<file path="config.mk">
export PLATFORM = asap7
export DESIGN_NAME = exp_batch_driver_flat
export DESIGN_NICKNAME = d
export VERILOG_FILES = /design/src/rtl/exp_pkg.sv /design/src/rtl/exp_batch_driver_if.sv /design/src/rtl/exp_result_fifo.sv /design/src/rtl/exp_batch_driver.sv /design/src/flat_wrapper.sv
export SDC_FILE = /design/constraint.sdc
export NUM_CORES = 1
export LEC_CHECK = 0
export ABC_AREA = 1
export BUFFER_PORTS_ARGS = -buffer_cell BUFx2_ASAP7_75t_R
export CORE_AREA = 0.8 0.8 13.6 13.8
export CORNER = TC
export CTS_CLUSTER_SIZE = 8
export DETAILED_ROUTE_END_ITERATION = 8
export DIE_AREA = 0 0 14.4 14.6
export PLACE_DENSITY_LB_ADDON = 0.15
export SLEW_MARGIN = 10
export SYNTH_ARGS = -nofsm -noshare
export SYNTH_HDL_FRONTEND = slang
export SYNTH_SLANG_ARGS = --single-unit
</file>
<file path="constraint.sdc">
# times in ps, capacitances in fF
create_clock -name clk -period 365 [get_ports clk]
set_input_delay 91.25 -clock clk [delete_from_list [all_inputs] [get_ports clk]]
set_output_delay 91.25 -clock clk [all_outputs]
set_load 1 [all_outputs]
</file>
<file path="src/rtl/exp_pkg.sv">
// Shared types and default widths for the exponential engine and its batch driver.
package exp_pkg;

  localparam int EXP_XW = 16;
  localparam int EXP_YW = 16;

  typedef enum logic [1:0] {
    S_IDLE,
    S_START,
    S_ARM,
    S_WAIT
  } drv_state_t;

endpackage

</file>
<file path="src/rtl/exp_batch_driver_if.sv">
// Sample stream, result stream and engine start/done signals of the batch driver.
interface exp_batch_driver_if
  import exp_pkg::*;
#(
  parameter int XW = EXP_XW,
  parameter int YW = EXP_YW
);

  logic          in_valid;
  logic          in_ready;
  logic [XW-1:0] in_x;
  logic          out_valid;
  logic          out_ready;
  logic [YW-1:0] out_y;
  logic          eng_start;
  logic [XW-1:0] eng_x;
  logic          eng_done;
  logic [YW-1:0] eng_result;

  // master is the driver's view; slave is the source/consumer/engine side
  modport master (
    input  in_valid, in_x, out_ready, eng_done, eng_result,
    output in_ready, out_valid, out_y, eng_start, eng_x
  );

  modport slave (
    output in_valid, in_x, out_ready, eng_done, eng_result,
    input  in_ready, out_valid, out_y, eng_start, eng_x
  );

endinterface

</file>
<file path="src/rtl/exp_result_fifo.sv">
// Small show-ahead synchronous FIFO holding engine results until the consumer takes them.
module exp_result_fifo
  import exp_pkg::*;
#(
  parameter int WIDTH = EXP_YW,
  parameter int DEPTH = 4
) (
  input  logic             clk,
  input  logic             rst,
  input  logic             push,
  input  logic [WIDTH-1:0] push_data,
  input  logic             pop,
  output logic             full,
  output logic             empty,
  output logic [WIDTH-1:0] head
);

  localparam int AW = $clog2(DEPTH);

  logic [AW-1:0]    wr_ptr_reg;
  logic [AW-1:0]    rd_ptr_reg;
  logic [AW:0]      count_reg;
  logic [WIDTH-1:0] entry_data [DEPTH];
  logic             do_push;
  logic             do_pop;

  assign empty   = (count_reg == '0);
  assign full    = (count_reg == (AW + 1)'(DEPTH));
  assign do_pop  = pop & ~empty;
  // a full FIFO can still take a push when the head leaves in the same cycle
  assign do_push = push & (~full | do_pop);
  assign head    = empty ? '0 : entry_data[rd_ptr_reg];

  for (genvar gi = 0; gi < DEPTH; gi++) begin : g_entry
    logic [WIDTH-1:0] data_reg;

    always_ff @(posedge clk) begin
      if (rst) begin
        data_reg <= '0;
      end else if (do_push && (wr_ptr_reg == AW'(gi))) begin
        data_reg <= push_data;
      end
    end

    assign entry_data[gi] = data_reg;
  end

  always_ff @(posedge clk) begin
    if (rst) begin
      wr_ptr_reg <= '0;
      rd_ptr_reg <= '0;
      count_reg  <= '0;
    end else begin
      if (do_push) wr_ptr_reg <= wr_ptr_reg + AW'(1);
      if (do_pop)  rd_ptr_reg <= rd_ptr_reg + AW'(1);
      case ({do_push, do_pop})
        2'b10:   count_reg <= count_reg + (AW + 1)'(1);
        2'b01:   count_reg <= count_reg - (AW + 1)'(1);
        default: count_reg <= count_reg;
      endcase
    end
  end

endmodule

</file>
<file path="src/rtl/exp_batch_driver.sv">
// Feeds x samples to the exp engine one at a time and queues its results for the consumer.
// Optional watchdog on a hung engine: define EXP_DRV_TIMEOUT_EN.
module exp_batch_driver
  import exp_pkg::*;
#(
  parameter int XW             = EXP_XW,
  parameter int YW             = EXP_YW,
  parameter int START_CYCLES   = 2,
  parameter int FIFO_DEPTH     = 4,
  parameter int TIMEOUT_CYCLES = 255
) (
  input  logic                clk,
  input  logic                rst,
  exp_batch_driver_if.master  bus,
  output logic                busy,
  output logic                err_timeout
);

  localparam int SCW = (START_CYCLES > 1) ? $clog2(START_CYCLES) : 1;

  drv_state_t    state_reg, state_next;
  logic [XW-1:0] x_reg, x_next;
  logic [SCW-1:0] start_cnt_reg, start_cnt_next;
  logic          start_last;
  logic          in_ready_int;
  logic          push;
  logic          fifo_full;
  logic          fifo_empty;
  logic          timeout_hit;

`ifdef EXP_DRV_TIMEOUT_EN
  localparam int TCW = $clog2(TIMEOUT_CYCLES + 1);

  logic [TCW-1:0] to_cnt_reg;
  logic           err_reg;

  // a completion in the final allowed cycle still wins over the timeout
  assign timeout_hit = ((state_reg == S_ARM) || ((state_reg == S_WAIT) && !bus.eng_done)) &&
                       (to_cnt_reg == TCW'(TIMEOUT_CYCLES - 1));

  always_ff @(posedge clk) begin
    if (rst) begin
      to_cnt_reg <= '0;
      err_reg    <= 1'b0;
    end else begin
      if ((state_reg == S_START) && (state_next == S_ARM)) begin
        to_cnt_reg <= '0;
      end else if ((state_reg == S_ARM) || (state_reg == S_WAIT)) begin
        to_cnt_reg <= to_cnt_reg + TCW'(1);
      end
      if (timeout_hit) err_reg <= 1'b1;
    end
  end

  assign err_timeout = err_reg;
`else
  assign timeout_hit = 1'b0;
  assign err_timeout = 1'b0;
`endif

  assign start_last   = (start_cnt_reg == SCW'(START_CYCLES - 1));
  assign in_ready_int = (state_reg == S_IDLE) & bus.eng_done & ~fifo_full & ~err_timeout;

  always_ff @(posedge clk) begin
    if (rst) begin
      state_reg     <= S_IDLE;
      x_reg         <= '0;
      start_cnt_reg <= '0;
    end else begin
      state_reg     <= state_next;
      x_reg         <= x_next;
      start_cnt_reg <= start_cnt_next;
    end
  end

  always_comb begin
    state_next     = state_reg;
    x_next         = x_reg;
    start_cnt_next = start_cnt_reg;
    push           = 1'b0;
    case (state_reg)
      S_IDLE: begin
        if (bus.in_valid && in_ready_int) begin
          x_next         = bus.in_x;
          start_cnt_next = '0;
          state_next     = S_START;
        end
      end
      S_START: begin
        if (start_last) state_next = S_ARM;
        else            start_cnt_next = start_cnt_reg + SCW'(1);
      end
      // done still high here just means the engine has not picked up the start yet
      S_ARM: begin
        if (timeout_hit)        state_next = S_IDLE;
        else if (!bus.eng_done) state_next = S_WAIT;
      end
      S_WAIT: begin
        if (bus.eng_done) begin
          push       = 1'b1;
          state_next = S_IDLE;
        end else if (timeout_hit) begin
          state_next = S_IDLE;
        end
      end
      default: state_next = S_IDLE;
    endcase
  end

  exp_result_fifo #(
    .WIDTH (YW),
    .DEPTH (FIFO_DEPTH)
  ) u_fifo (
    .clk       (clk),
    .rst       (rst),
    .push      (push),
    .push_data (bus.eng_result),
    .pop       (bus.out_ready),
    .full      (fifo_full),
    .empty     (fifo_empty),
    .head      (bus.out_y)
  );

  assign bus.in_ready  = in_ready_int;
  assign bus.out_valid = ~fifo_empty;
  assign bus.eng_start = (state_reg == S_START);
  assign bus.eng_x     = x_reg;
  assign busy          = (state_reg != S_IDLE);

endmodule

</file>
<file path="src/flat_wrapper.sv">
// flat-port wrapper written by rule: the top's interface ports become plain ports
module exp_batch_driver_flat import exp_pkg::*;
#(
  parameter int XW             = EXP_XW,
  parameter int YW             = EXP_YW,
  parameter int START_CYCLES   = 2,
  parameter int FIFO_DEPTH     = 4,
  parameter int TIMEOUT_CYCLES = 255
)
  (clk, rst, busy, err_timeout, bus_in_valid, bus_in_x, bus_out_ready, bus_eng_done, bus_eng_result, bus_in_ready, bus_out_valid, bus_out_y, bus_eng_start, bus_eng_x);
  exp_batch_driver_if #(.XW(XW), .YW(YW)) bus_i ();
  input  logic clk;
  input  logic rst;
  output logic busy;
  output logic err_timeout;
  input wire logic [$bits(bus_i.in_valid)-1:0] bus_in_valid;
  input wire logic [$bits(bus_i.in_x)-1:0] bus_in_x;
  input wire logic [$bits(bus_i.out_ready)-1:0] bus_out_ready;
  input wire logic [$bits(bus_i.eng_done)-1:0] bus_eng_done;
  input wire logic [$bits(bus_i.eng_result)-1:0] bus_eng_result;
  output wire logic [$bits(bus_i.in_ready)-1:0] bus_in_ready;
  output wire logic [$bits(bus_i.out_valid)-1:0] bus_out_valid;
  output wire logic [$bits(bus_i.out_y)-1:0] bus_out_y;
  output wire logic [$bits(bus_i.eng_start)-1:0] bus_eng_start;
  output wire logic [$bits(bus_i.eng_x)-1:0] bus_eng_x;
  assign bus_i.in_valid = bus_in_valid;
  assign bus_i.in_x = bus_in_x;
  assign bus_i.out_ready = bus_out_ready;
  assign bus_i.eng_done = bus_eng_done;
  assign bus_i.eng_result = bus_eng_result;
  assign bus_in_ready = bus_i.in_ready;
  assign bus_out_valid = bus_i.out_valid;
  assign bus_out_y = bus_i.out_y;
  assign bus_eng_start = bus_i.eng_start;
  assign bus_eng_x = bus_i.eng_x;
  exp_batch_driver #(.XW(XW), .YW(YW), .START_CYCLES(START_CYCLES), .FIFO_DEPTH(FIFO_DEPTH), .TIMEOUT_CYCLES(TIMEOUT_CYCLES)) u_core (.clk(clk), .rst(rst), .bus(bus_i), .busy(busy), .err_timeout(err_timeout));
endmodule
</file>
**After elaboration in Yosys (flattened, before gate mapping)**

Cells that the tools add are included.

- Add/sub/neg operators: 5
- Order comparisons: 1
- Equality and inequality tests: 13
- Muxes and demuxes: 15
- Bitwise operators: 8
- Reduce and logical (&&, ||, !) cells: 14

Operator list:

| operator | count |
|---|---|
| 2-to-1 mux 16 bit | 3 |
| binary-select mux 16 bit (select 2 bit) | 1 |
| equality test 2 bit, second input constant | 5 |
| 2-to-1 mux 2 bit | 4 |
| one-hot mux 2 bit (4 select lines) | 1 |
| equality test 2 x 1 -> 1 bit, second input constant | 3 |
| inequality test 2 bit, second input constant | 3 |
| one-hot mux 3 bit (2 select lines) | 1 |
| nonzero test 2 bit | 3 |
| logical AND 1 bit | 5 |
| adder 2 x 1 -> 2 bit, second input constant | 2 |
| bitwise AND 1 bit | 4 |
| logical NOT 2 bit | 2 |
| 2-to-1 mux 1 bit | 4 |
| AND reduction 2 bit | 2 |
| AND reduction 4 bit | 1 |
| adder 3 x 1 -> 3 bit, second input constant | 1 |
| equality test 3 bit, second input constant | 1 |
| >= comparator 3 bit, second input constant | 1 |
| logical NOT 3 bit | 1 |
| NOT 2 -> 3 bit | 1 |
| subtractor 3 x 1 -> 3 bit, second input constant | 1 |
| inequality test 2 x 1 -> 1 bit, second input constant | 1 |
| NOT 1 bit | 2 |
| other kinds (3) | 3 |

- Register bits after elaboration: 90
- Input port bits: 37
- Output and inout bits: 37
- Logic and storage cells: 66

**Depth between registers and ports, before layout**

Gate-level depths: netlist (run 1).

- Depth after elaboration: 7
- Gate-level depth with buffers: 8
- Gate-level depth less buffers: 8

**Hierarchy**

A second synthesis (run 1) with hierarchy kept.

- Cell total of the unflattened synthesis: 548
- Area total of the unflattened synthesis: 69.299 um^2

Modules (own cells, without submodules):

| module | instances | cells an instance | area each (um^2) |
|---|---|---|---|
| exp_result_fifo | 1 | 427 | 53.115 |
| exp_batch_driver | 1 | 121 | 16.184 |

**Worst setup path after synthesis (run 1)**

No wires, ideal clock.

- Path kind: flip-flop to output port
- From: register u_core.u_fifo.count_reg[0]
- To: output bus_out_y[10]
- Arrival time: 223.0 ps
- Data required time: 273.8 ps
- Setup slack: 50.8 ps
- Stages on the path, launching flop included: 5
- Buffers on the path: 1
- Cell sequence: DFFHQNx1 NAND2x1 NOR2x1 BUFx2 AOI21x1

- Cells in the longest elaborated chain, start to end: 2

RTL lines:

| what | RTL line | text |
|---|---|---|
| start: declaration | exp_result_fifo.sv:22 | `logic [AW:0] count_reg;` |
| start signal: assignment | exp_result_fifo.sv:57 | `2'b10: count_reg <= count_reg + (AW + 1)'(1);` |
| start signal: assignment | exp_result_fifo.sv:58 | `2'b01: count_reg <= count_reg - (AW + 1)'(1);` |
| start signal: assignment | exp_result_fifo.sv:59 | `default: count_reg <= count_reg;` |
| logical NOT 3 bit | exp_result_fifo.sv:27 | `assign empty = (count_reg == '0);` |
| 2-to-1 mux 16 bit | exp_result_fifo.sv:32 | `assign head = empty ? '0 : entry_data[rd_ptr_reg];` |
| end: declaration | flat_wrapper.sv:23 | `output wire logic [$bits(bus_i.out_y)-1:0] bus_out_y;` |

Every way passes these cells.

**Final worst setup path (run 1)**

- From: register u_core.u_fifo.rd_ptr_reg[0]
- To: output bus_out_y[12]

- Cells in the longest elaborated chain, start to end: 5

RTL lines:

| what | RTL line | text |
|---|---|---|
| start: declaration | exp_result_fifo.sv:21 | `logic [AW-1:0] rd_ptr_reg;` |
| start signal: assignment | exp_result_fifo.sv:55 | `if (do_pop) rd_ptr_reg <= rd_ptr_reg + AW'(1);` |
| NOT 2 -> 3 bit (implied by the code) | exp_result_fifo.sv:32 |  |
| binary-select mux 16 bit (select 2 bit) | exp_result_fifo.sv:32 |  |
| 2-to-1 mux 16 bit (implied by the code) (2 in series) | exp_result_fifo.sv:32 |  |
| 2-to-1 mux 16 bit | exp_result_fifo.sv:32 |  |

Every way passes these cells. The select of a mux whose other input is x is not followed.

==> impl_metrics.json, run 1 <==
{
  "postCtsHoldBufs": 0,
  "clockPowerShare_pct": 23.4,
  "max_freq_mhz": 2830,
  "avgViaCountPerCell": 6.605,
  "cts_root_buf": "BUFx4",
  "reg2reg_from": "u_core.state_reg[0]",
  "dp_slack_ps": 31.67,
  "start_util_pct": 43.61,
  "ios": 74,
  "r2r_cells": 6,
  "grtUsageTotal_pct": 7.549,
  "yosys_warnings": 1,
  "seqPwrFrac_pct": 39.0,
  "htree_levels": 3,
  "clock_latency_ps": 66,
  "power_mw": 0.9139,
  "worstSetupStartpoint": "u_core.u_fifo.rd_ptr_reg[0]",
  "drtIter0Drc": 77,
  "coreArea_um2": 165.2,
  "grt_overflow": 0,
  "maxCapViolations": 0,
  "syn_nets": 560,
  "relSlewSlack_pct": 73.25,
  "utilization_pct": 49.38,
  "setup_viol_count_final": 0,
  "layout_common_cells": "DFFHQNx1 (90), BUFx2 (72), OAI21x1 (68), AO21x1 (66), NOR2x2 (59)",
  "ys_seq_area_share_pct": 36.44,
  "fin_crit_sh_pct": 96.82,
  "p_comb_share_pct": 37.5,
  "clock_skew_ps": 4.408,
  "final_common_cell": "DFFHQNx1",
  "sw_frac_of_total_pct": 35.64,
  "syn_avg_cell_area_um2": 0.1377,
  "rr_endpoint": "u_core.u_fifo.g_entry[3].data_reg[2]",
  "die_area_um2": 210.2,
  "m3WireLength_um": 594,
  "p_switching_mw": 0.3258,
  "wl_m4_um": 81,
  "p_leak_nw": 81.42,
  "drive_gt1_share_pct": 44.97,
  "fin_nets": 628,
  "vdd_drop_max_mv": 4.181,
  "path_clk_slew_ps": 30,
  "worst-setup-path-type": "flip-flop to output pin",
  "ant_nets": 0,
  "setup_ws_ps": 11.59,
  "yosysUniqueCellTypes": 25,
  "cp_max_fo": 18,
  "final-max-slew-violation-count": 0,
  "num_rows": 48,
  "die_y_um": 14.60,
  "worstPathArrival_ps": 262,
  "crit_required_ps": 274,
  "critPathCaptureType": "output pin",
  "m2Wirelength_um": 527,
  "min_path_type": "input pin to flip-flop",
  "synthCells": 523,
  "syn_to_final_growth_pct": 13.24,
  "cts_buffer_depth": 2,
  "grt_pass1_vias": 4513,
  "cts_sinks": 90,
  "status": "complete, no violations",
  "tritoncts": "built",
  "synth_async_sr_flop_share_pct": 0,
  "intPower_mw": 0.5881,
  "ys_seq_elements": 90,
  "vias": 4571,
  "grt_pass1_wl_mm": 2.045,
  "rsz0062_at_grt": "no",
  "cts_inserted_buffers": 9,
  "grt_max_degree": 37,
  "fin_tns_setup_ps": 0,
  "worstMarginPinSlew_ps": 85.60,
  "drt_wl_total_mm": 1.253,
  "hold_viol_final": 0,
  "largest_reg_flops": 64,
  "antennaDiodeCount": 0,
  "setup.worst_path.start_class": "flip-flop",
  "crit_end": "bus_out_y[12]",
  "die_w_um": 14.40,
  "place_hpwl_um": 861.3,
  "drt-pass1-iter-count": 2,
  "netlist_area_um2": 72.03,
  "wire_per_inst_um": 1.811,
  "place_congestion": 0.5288,
  "powerDensity_nw_per_um2": 11210,
  "yosys_most_used_dff": "DFFHQNx1",
  "portBuffers": 72,
  "drc_errors": 0,
  "period_minus_slack_ps": 353.4,
  "r2r_setup_slack_ps": 65
}
==> how the worst min path moves through the flow <==
| stage | from | end | slack [ps] | cells after the start |
|---|---|---|---|---|
| 6_report | bus_in_x[0] | u_core.bus.eng_x[0] | 43 | 2 |
| 5_1_grt | bus_in_x[13] | u_core.bus.eng_x[13] | 38 | 2 |
| 4_1_cts | bus_in_x[13] | u_core.bus.eng_x[13] | 41 | 2 |
| 3_5_place_dp | u_core.u_fifo.g_entry[1].data_reg[0] | u_core.u_fifo.g_entry[1].data_reg[0] | 68 | 2 |
| 3_3_place_gp | u_core.u_fifo.g_entry[1].data_reg[0] | u_core.u_fifo.g_entry[1].data_reg[0] | 68 | 2 |
| 2_1_floorplan | u_core.u_fifo.g_entry[1].data_reg[0] | u_core.u_fifo.g_entry[1].data_reg[0] | 66 | 2 |
==> what timing repair did <==
item | 4_1_cts | 5_1_grt
gates cloned | 0 | 1
setup buffers | 2 | 2
pin swaps | 0 | 0
resized for setup | 10 | 11
setup endpoints to repair | 17 | 16
==> critical path, stage by stage, from the launching register on <==
cell and delay, ps:
DFFHQNx1 66, BUFx4f 38, AO21x1 28, AO21x1 24, AOI21x1 16, BUFx2 23
==> synthesized netlist by cell type (12+ instances only) <==
library cell	instances	share of area, %
BUFx2	22	2.2
NOR2x2	59	12
OAI21x1	68	11
NOR2x1	15	1.8
AND2x4	25	5.1
BUFx6f	15	3.0
OA21x2	18	2.6
AOI21x1	36	5.8
AND2x2	42	5.1
INVx1	33	2.0
AO21x1	66	8.0
DFFHQNx1	90	36
NAND2x1	12	1.5
==> metrics by stage <==
stage | cell area (um^2) | hold slack, ps | std cells
5_1_grt | 81.56 | 38.32 | 692
3_5_place_dp | 78.38 | 67.59 | 671
3_3_place_gp | 78.38 | 67.90 | 671
6_report | 81.56 | 42.89 | 692
2_1_floorplan | 72.03 | 66.21 | 523
4_1_cts | 80.93 | 41.14 | 689
==> power by group through the flow <==
| stage | clock (mW) | sequential, mW | combinational, mW |
|---|---|---|---|
| floorplan | 0 | 0.365 | 0.263 |
| global placement | 0 | 0.371 | 0.321 |
| detailed placement | 0 | 0.372 | 0.323 |
| CTS | 0.218 | 0.355 | 0.335 |
| global route | 0.226 | 0.359 | 0.362 |
| finish | 0.214 | 0.357 | 0.343 |
==> cell families (layout without fill, tap and decap cells) <==
group,after synthesis,after routing,share of synthesized area [%]
and+or+nand+nor,169,169,28.08
other,1,1,0.06073
buffers and inverters,73,146,7.551
xor gates and xnor gates,1,1,0.2227
AOI/OAI and AO/OA,189,189,27.65
DFF,90,90,36.44
==> cell type report <==
| class | instances | area (um^2) |
|---|---|---|
| Tie cell | 1 | 0.04374 |
| Clock inverter | 4 | 0.3208 |
| Fill cell | 859 | 83.60 |
| Clock buffer | 12 | 1.910 |
| Multi-Input combinational cell | 359 | 40.36 |
| Timing Repair Buffer | 95 | 8.252 |
| Sequential cell | 90 | 26.24 |
| Tap cell | 96 | 2.799 |
| Inverter | 35 | 1.633 |
==> metal layers <==
metal,GRT usage (%),part of all wire [%],vias up
M1,-,-,1837
M2,16.83,42,2501
M3,14.73,47,180
M4,2.309,6.5,53
M5,2.988,4.0,0
M6,0,0,0
M7,0,0,-
Note: power is estimated with default switching activity, not from simulation.
==> run 2, diff against run 1 <==
==> constraint.sdc (replaced) <==
# times in ps, capacitances in fF
create_clock -name clk -period 365 [get_ports clk]
set_input_delay 109.5 -clock clk [delete_from_list [all_inputs] [get_ports clk]]
set_output_delay 109.5 -clock clk [all_outputs]
set_load 1 [all_outputs]
==> run 2 against run 1 <==
  * The run now ends with negative setup slack unresolved
  * Register-to-register slack improved by 5 ps
  * Non-clock buffer count rose by 8
  * Clock power increased by 24%
  * Global-route usage is 0.18 points higher
  * Final cell count increased by 1.2%
  * Combinational power up 5%
  * First-iteration DRC count down 73%
  * Hold slack better by 19 ps
==> impl_metrics.json, run 2 (same netlist as run 1, synthesis figures left out) <==
{
  "p_comb_share_pct": 36.7,
  "worst-setup-path-type": "flip-flop to output pin",
  "clock_latency_ps": 66,
  "hold_start": "bus_in_x[3]",
  "antennaDiodeCount": 0,
  "fin_tns_setup_ps": -22.01,
  "critical-path-top-delay-family": "buffers and inverters",
  "clock_skew_ps": 4.372,
  "cpPeakStageDelay_ps": 64,
  "drive_gt1_share_pct": 45.53,
  "p_leak_nw": 84.24,
  "crit_required_ps": 256,
  "portBuffers": 72,
  "final_common_cell": "DFFHQNx1",
  "stdcell_count": 700,
  "start_util_pct": 43.61,
  "r2r_setup_slack_ps": 70,
  "grt_overflow": 0,
  "ant_nets": 0,
  "place_congestion": 0.5299,
  "hold_viol_final": 0,
  "die_area_um2": 210.2,
  "cts_root_buf": "BUFx4",
  "crit_end": "bus_out_y[12]",
  "grt_max_degree": 35,
  "critPathCaptureType": "output pin",
  "postCtsHoldBufs": 0,
  "p_switching_mw": 0.3280,
  "vias": 4478,
  "violations": "negative setup slack",
  "powerDensity_nw_per_um2": 11830,
  "sw_frac_of_total_pct": 33.41,
  "htree_levels": 3,
  "relSlewSlack_pct": 72.66,
  "crit_cells": 6,
  "clockPowerShare_pct": 27.1,
  "die_y_um": 14.60,
  "intPower_mw": 0.6538,
  "drt-pass1-iter-count": 2,
  "grt_pass1_wl_mm": 2.074,
  "fin_crit_sh_pct": 101.2,
  "seqPwrFrac_pct": 36.2,
  "coreArea_um2": 165.2,
  "min_path_type": "input pin to flip-flop",
  "max_freq_mhz": 2709,
  "worstPathArrival_ps": 260,
  "maxCapViolations": 0,
  "drt_wl_total_mm": 1.260,
  "setup.worst_path.start_class": "flip-flop",
  "dp.cells": 674,
  "drc_errors": 0,
  "path_clk_slew_ps": 29,
  "die_w_um": 14.40,
  "cts_buffer_depth": 2,
  "drtIter0Drc": 21,
  "tritoncts": "built",
  "avgViaCountPerCell": 6.397,
  "fin_nets": 636,
  "status": "finished with violations",
  "vdd_drop_max_mv": 4.471,
  "path_cells": "INVx2 > BUFx6f > AO21x1 > AO21x1 > AOI21x1 > BUFx3",
  "cts_sinks": 90,
  "crit_top_cell": "AO21x1",
  "reg2reg_from": "u_core.state_reg[0]",
  "wire_per_inst_um": 1.800,
  "worstSetupStartpoint": "u_core.u_fifo.rd_ptr_reg[1]",
  "cts_inserted_buffers": 9,
  "grt_pass1_vias": 4549,
  "cp_max_fo": 7,
  "largest_reg_flops": 64,
  "worstMarginPinSlew_ps": 87.49,
  "place_hpwl_um": 867.7,
  "worst_path_max_delay_cell": "DFFHQNx1",
  "rr_endpoint": "u_core.u_fifo.g_entry[2].data_reg[4]",
  "final-max-slew-violation-count": 0,
  "period_minus_slack_ps": 369.2,
  "setup_viol_count_final": 12,
  "r2r_cells": 6,
  "power_mw": 0.9820,
  "ios": 74,
  "num_rows": 48,
  "rsz0062_at_grt": "yes",
  "layout_common_cells": "DFFHQNx1 (90), OAI21x1 (68), AO21x1 (66), NOR2x2 (59), BUFx2 (56)",
  "syn_to_final_growth_pct": 15.22,
  "grtUsageTotal_pct": 7.730,
  "critPathBufInv": 3,
  "setup_ws_ps": -4.204
}
## run 2: changes by cell type in the layout (fill, tap and decap cells not counted)
cell and delta:
BUFx10 +2, BUFx12f -1, BUFx2 -16, BUFx24 +2, BUFx3 +28, BUFx4f -2
BUFx6f -3, INVx1 +1, INVx3 -2, INVx5 -1
## run 2: routing by layer
layer | wire length (um) | track usage (%) | vias up
M7 | 0 | 0 | -
M5 | 42 | 2.236 | 0
M6 | 0 | 0 | 0
M3 | 626 | 16.04 | 169
M1 | - | - | 1853
M4 | 89 | 3.098 | 45
M2 | 502 | 16.22 | 2411
## run 2: metrics by stage
stage	instance area [um^2]	worst slack (ps)	hold WS [ps]	utilization, %
2_1_floorplan	72.03	32.55	66.21	-
3_3_place_gp	78.47	21.75	67.96	47.51
3_5_place_dp	78.47	17.73	68.14	47.51
4_1_cts	82.51	-7.945	59.03	49.96
5_1_grt	82.99	-17.73	55.07	50.25
6_report	82.99	-4.204	61.80	50.25
## run 2: worst min-delay path by stage
stage / endpoint / slack (ps) / depth (start not counted)
6_report: u_core.bus.eng_x[3] / 62 / 2
5_1_grt: u_core.bus.eng_x[8] / 55 / 2
4_1_cts: u_core.bus.eng_x[3] / 59 / 2
3_5_place_dp: u_core.u_fifo.g_entry[1].data_reg[0] / 68 / 2
3_3_place_gp: u_core.u_fifo.g_entry[1].data_reg[0] / 68 / 2
2_1_floorplan: u_core.u_fifo.g_entry[1].data_reg[0] / 66 / 2
## run 2: layout make-up
| cell class | count | area, um^2 |
|---|---|---|
| well taps | 96 | 2.799 |
| clock buffers | 14 | 2.785 |
| multi-input cells | 359 | 40.36 |
| tie cells | 1 | 0.04374 |
| clock inverters | 2 | 0.1458 |
| flip-flops and latches | 90 | 26.24 |
| repair buffers | 103 | 9.010 |
| inverters | 35 | 1.604 |
| fillers | 852 | 82.17 |
## run 2: timing repair
action	CTS	global route
pin swaps	3	4
setup buffers	4	4
resized for setup	32	5
endpoints found under the setup margin	17	18
cloned	2	0
## run 2: power groups by stage
| stage | registers, mW | clock network, mW | logic [mW] |
|---|---|---|---|
| 6_report | 0.356 | 0.266 | 0.360 |
| 5_1_grt | 0.358 | 0.278 | 0.381 |
| 4_1_cts | 0.356 | 0.270 | 0.345 |
| 3_5_place_dp | 0.371 | 0 | 0.326 |
| 3_3_place_gp | 0.371 | 0 | 0.324 |
| 2_1_floorplan | 0.365 | 0 | 0.263 |
==> run 3, diff against run 2 <==
CTS_CLUSTER_SIZE = not set   (was 8)
TNS_END_PERCENT = 30   (was not set)
==> run 3 against run 2 <==
  * The run still ends with negative setup slack unresolved
  * Utilization is 0.26 points lower
  * Sequential share of layout area is 0.16 points higher
  * Critical path depth stayed put
  * Global-route usage stayed put
  * Combinational power is 4% lower
  * Critical endpoint unchanged
  * Largest power group is now sequential cells
==> impl_metrics.json, run 3 (same netlist as run 1, synthesis figures left out) <==
{
  "tritoncts": "built",
  "min_path_type": "input pin to flip-flop",
  "drtIter0Drc": 23,
  "grtUsageTotal_pct": 7.730,
  "ant_nets": 0,
  "clock_latency_ps": 66,
  "relSlewSlack_pct": 73.22,
  "final_common_cell": "DFFHQNx1",
  "wire_per_inst_um": 1.805,
  "crit_end": "bus_out_y[12]",
  "ios": 74,
  "crit_required_ps": 256,
  "m3WireLength_um": 624,
  "multi_input_area_um2": 40.36,
  "maxCapViolations": 0,
  "rr_endpoint": "u_core.u_fifo.g_entry[2].data_reg[7]",
  "antennaDiodeCount": 0,
  "cts_inserted_buffers": 9,
  "m2Wirelength_um": 499,
  "vias": 4468,
  "cts_buffer_depth": 2,
  "wl_m4_um": 89,
  "setup_viol_count_final": 13,
  "setup_ws_ps": -3.959,
  "cts_sinks": 90,
  "fillCellCount": 854,
  "grt_pass1_vias": 4549,
  "fin_crit_sh_pct": 101.1,
  "drive_gt1_share_pct": 45.17,
  "drt_wl_total_mm": 1.256,
  "period_minus_slack_ps": 369.0,
  "worstPathArrival_ps": 259,
  "die_area_um2": 210.2,
  "vdd_drop_max_mv": 4.292,
  "clock_skew_ps": 4.368,
  "drc_errors": 0,
  "rsz0062_at_grt": "yes",
  "status": "finished with violations",
  "violations": "negative setup slack",
  "syn_to_final_growth_pct": 14.64,
  "max_freq_mhz": 2710,
  "num_rows": 48,
  "portBuffers": 72,
  "fin_nets": 632,
  "place_congestion": 0.5299,
  "critPathCaptureType": "output pin",
  "die_y_um": 14.60,
  "grt_max_degree": 35,
  "die_w_um": 14.40,
  "powerDensity_nw_per_um2": 11690,
  "stdcell_count": 696,
  "grt_pass1_wl_mm": 2.074,
  "drt-pass1-iter-count": 2,
  "fin_tns_setup_ps": -30.80,
  "worstMarginPinSlew_ps": 85.69,
  "largest_reg_flops": 64,
  "r2r_cells": 6,
  "setup.worst_path.start_class": "flip-flop",
  "final-max-slew-violation-count": 0,
  "htree_levels": 3,
  "regArea_um2": 26.24,
  "r2r_setup_slack_ps": 70,
  "postCtsHoldBufs": 0,
  "coreArea_um2": 165.2,
  "p_leak_nw": 83.41,
  "dp.cells": 674,
  "place_hpwl_um": 867.7,
  "hold_viol_final": 0,
  "cp_max_fo": 7,
  "avgViaCountPerCell": 6.420,
  "grt_overflow": 0,
  "reg2reg_from": "u_core.state_reg[0]",
  "worstSetupStartpoint": "u_core.u_fifo.rd_ptr_reg[1]",
  "layout_common_cells": "DFFHQNx1 (90), OAI21x1 (68), AO21x1 (66), NOR2x2 (59), BUFx2 (57)",
  "cts_root_buf": "BUFx4",
  "start_util_pct": 43.61,
  "worst-setup-path-type": "flip-flop to output pin",
  "path_clk_slew_ps": 29
}
## run 3: changes by cell type in the layout (fill, tap and decap cells not counted)
cell    before  now
BUFx10       4    3
BUFx6f       6    7
BUFx3       37   32
BUFx2       56   57
## run 3: worst min path at each step
stage                                           end                                  from  cells after the start  slack (ps)
6_report                        u_core.bus.eng_x[3]                           bus_in_x[3]                      2          62
3_5_place_dp   u_core.u_fifo.g_entry[1].data_reg[0]  u_core.u_fifo.g_entry[1].data_reg[0]                      2          68
4_1_cts                         u_core.bus.eng_x[3]                           bus_in_x[3]                      2          59
3_3_place_gp   u_core.u_fifo.g_entry[1].data_reg[0]  u_core.u_fifo.g_entry[1].data_reg[0]                      2          68
2_1_floorplan  u_core.u_fifo.g_entry[1].data_reg[0]  u_core.u_fifo.g_entry[1].data_reg[0]                      2          66
5_1_grt                         u_core.bus.eng_x[8]                           bus_in_x[8]                      2          55
## run 3: area by class of cell
class                      count  area share, %
clock buffer                  14          3.373
clock inverter                 2         0.1766
inverter                      35          1.942
multi-input combinational    359          48.88
sequential                    90          31.79
tap                           96          3.390
tie                            1        0.05298
timing repair buffer          99          10.40
## run 3: routing by layer
layer  GRT usage (%)  share of wire, %  vias to the layer above
M1                 -                 -                     1845
M2             16.20                40                     2402
M3             16.05                50                      176
M4             3.098               7.1                       45
M5             2.236               3.3                        0
M6                 0                 0                        0
M7                 0                 0                        -
## run 3: where the power goes
| group | internal [mW] | switching (mW) | leakage [nW] |
|---|---|---|---|
| Sequential | 0.333 | 0.0234 | 19.8 |
| Clock | 0.160 | 0.105 | 4.23 |
| Combinational | 0.146 | 0.197 | 59.4 |
## run 3: timing repair
item | in CTS | in global routing
endpoints found under the setup margin | 17 | 18
gates resized for setup | 31 | 4
setup buffers | 4 | 0
cloned | 2 | 0
pin swaps | 3 | 3
## run 3: per-stage QoR
| step | total power, mW | setup WS [ps] | instance area, um^2 | hold slack, ps | util [%] |
|---|---|---|---|---|---|
| after floorplan | 0.6277 | 32.55 | 72.03 | 66.21 | - |
| after global placement | 0.6946 | 21.75 | 78.47 | 67.96 | 47.51 |
| after detailed placement | 0.6973 | 17.73 | 78.47 | 68.14 | 47.51 |
| after CTS | 0.9704 | -7.945 | 82.49 | 59.03 | 49.95 |
| after global routing | 0.9994 | -18.38 | 82.57 | 55.07 | 49.99 |
| final | 0.9654 | -3.959 | 82.57 | 61.83 | 49.99 |
## run 3: critical path, cell delays in order (launching register included)
cell      delay [ps]
DFFHQNx1          64
INVx2             22
BUFx6f            25
AO21x1            22
AO21x1            25
AOI21x1           14
BUFx3             21
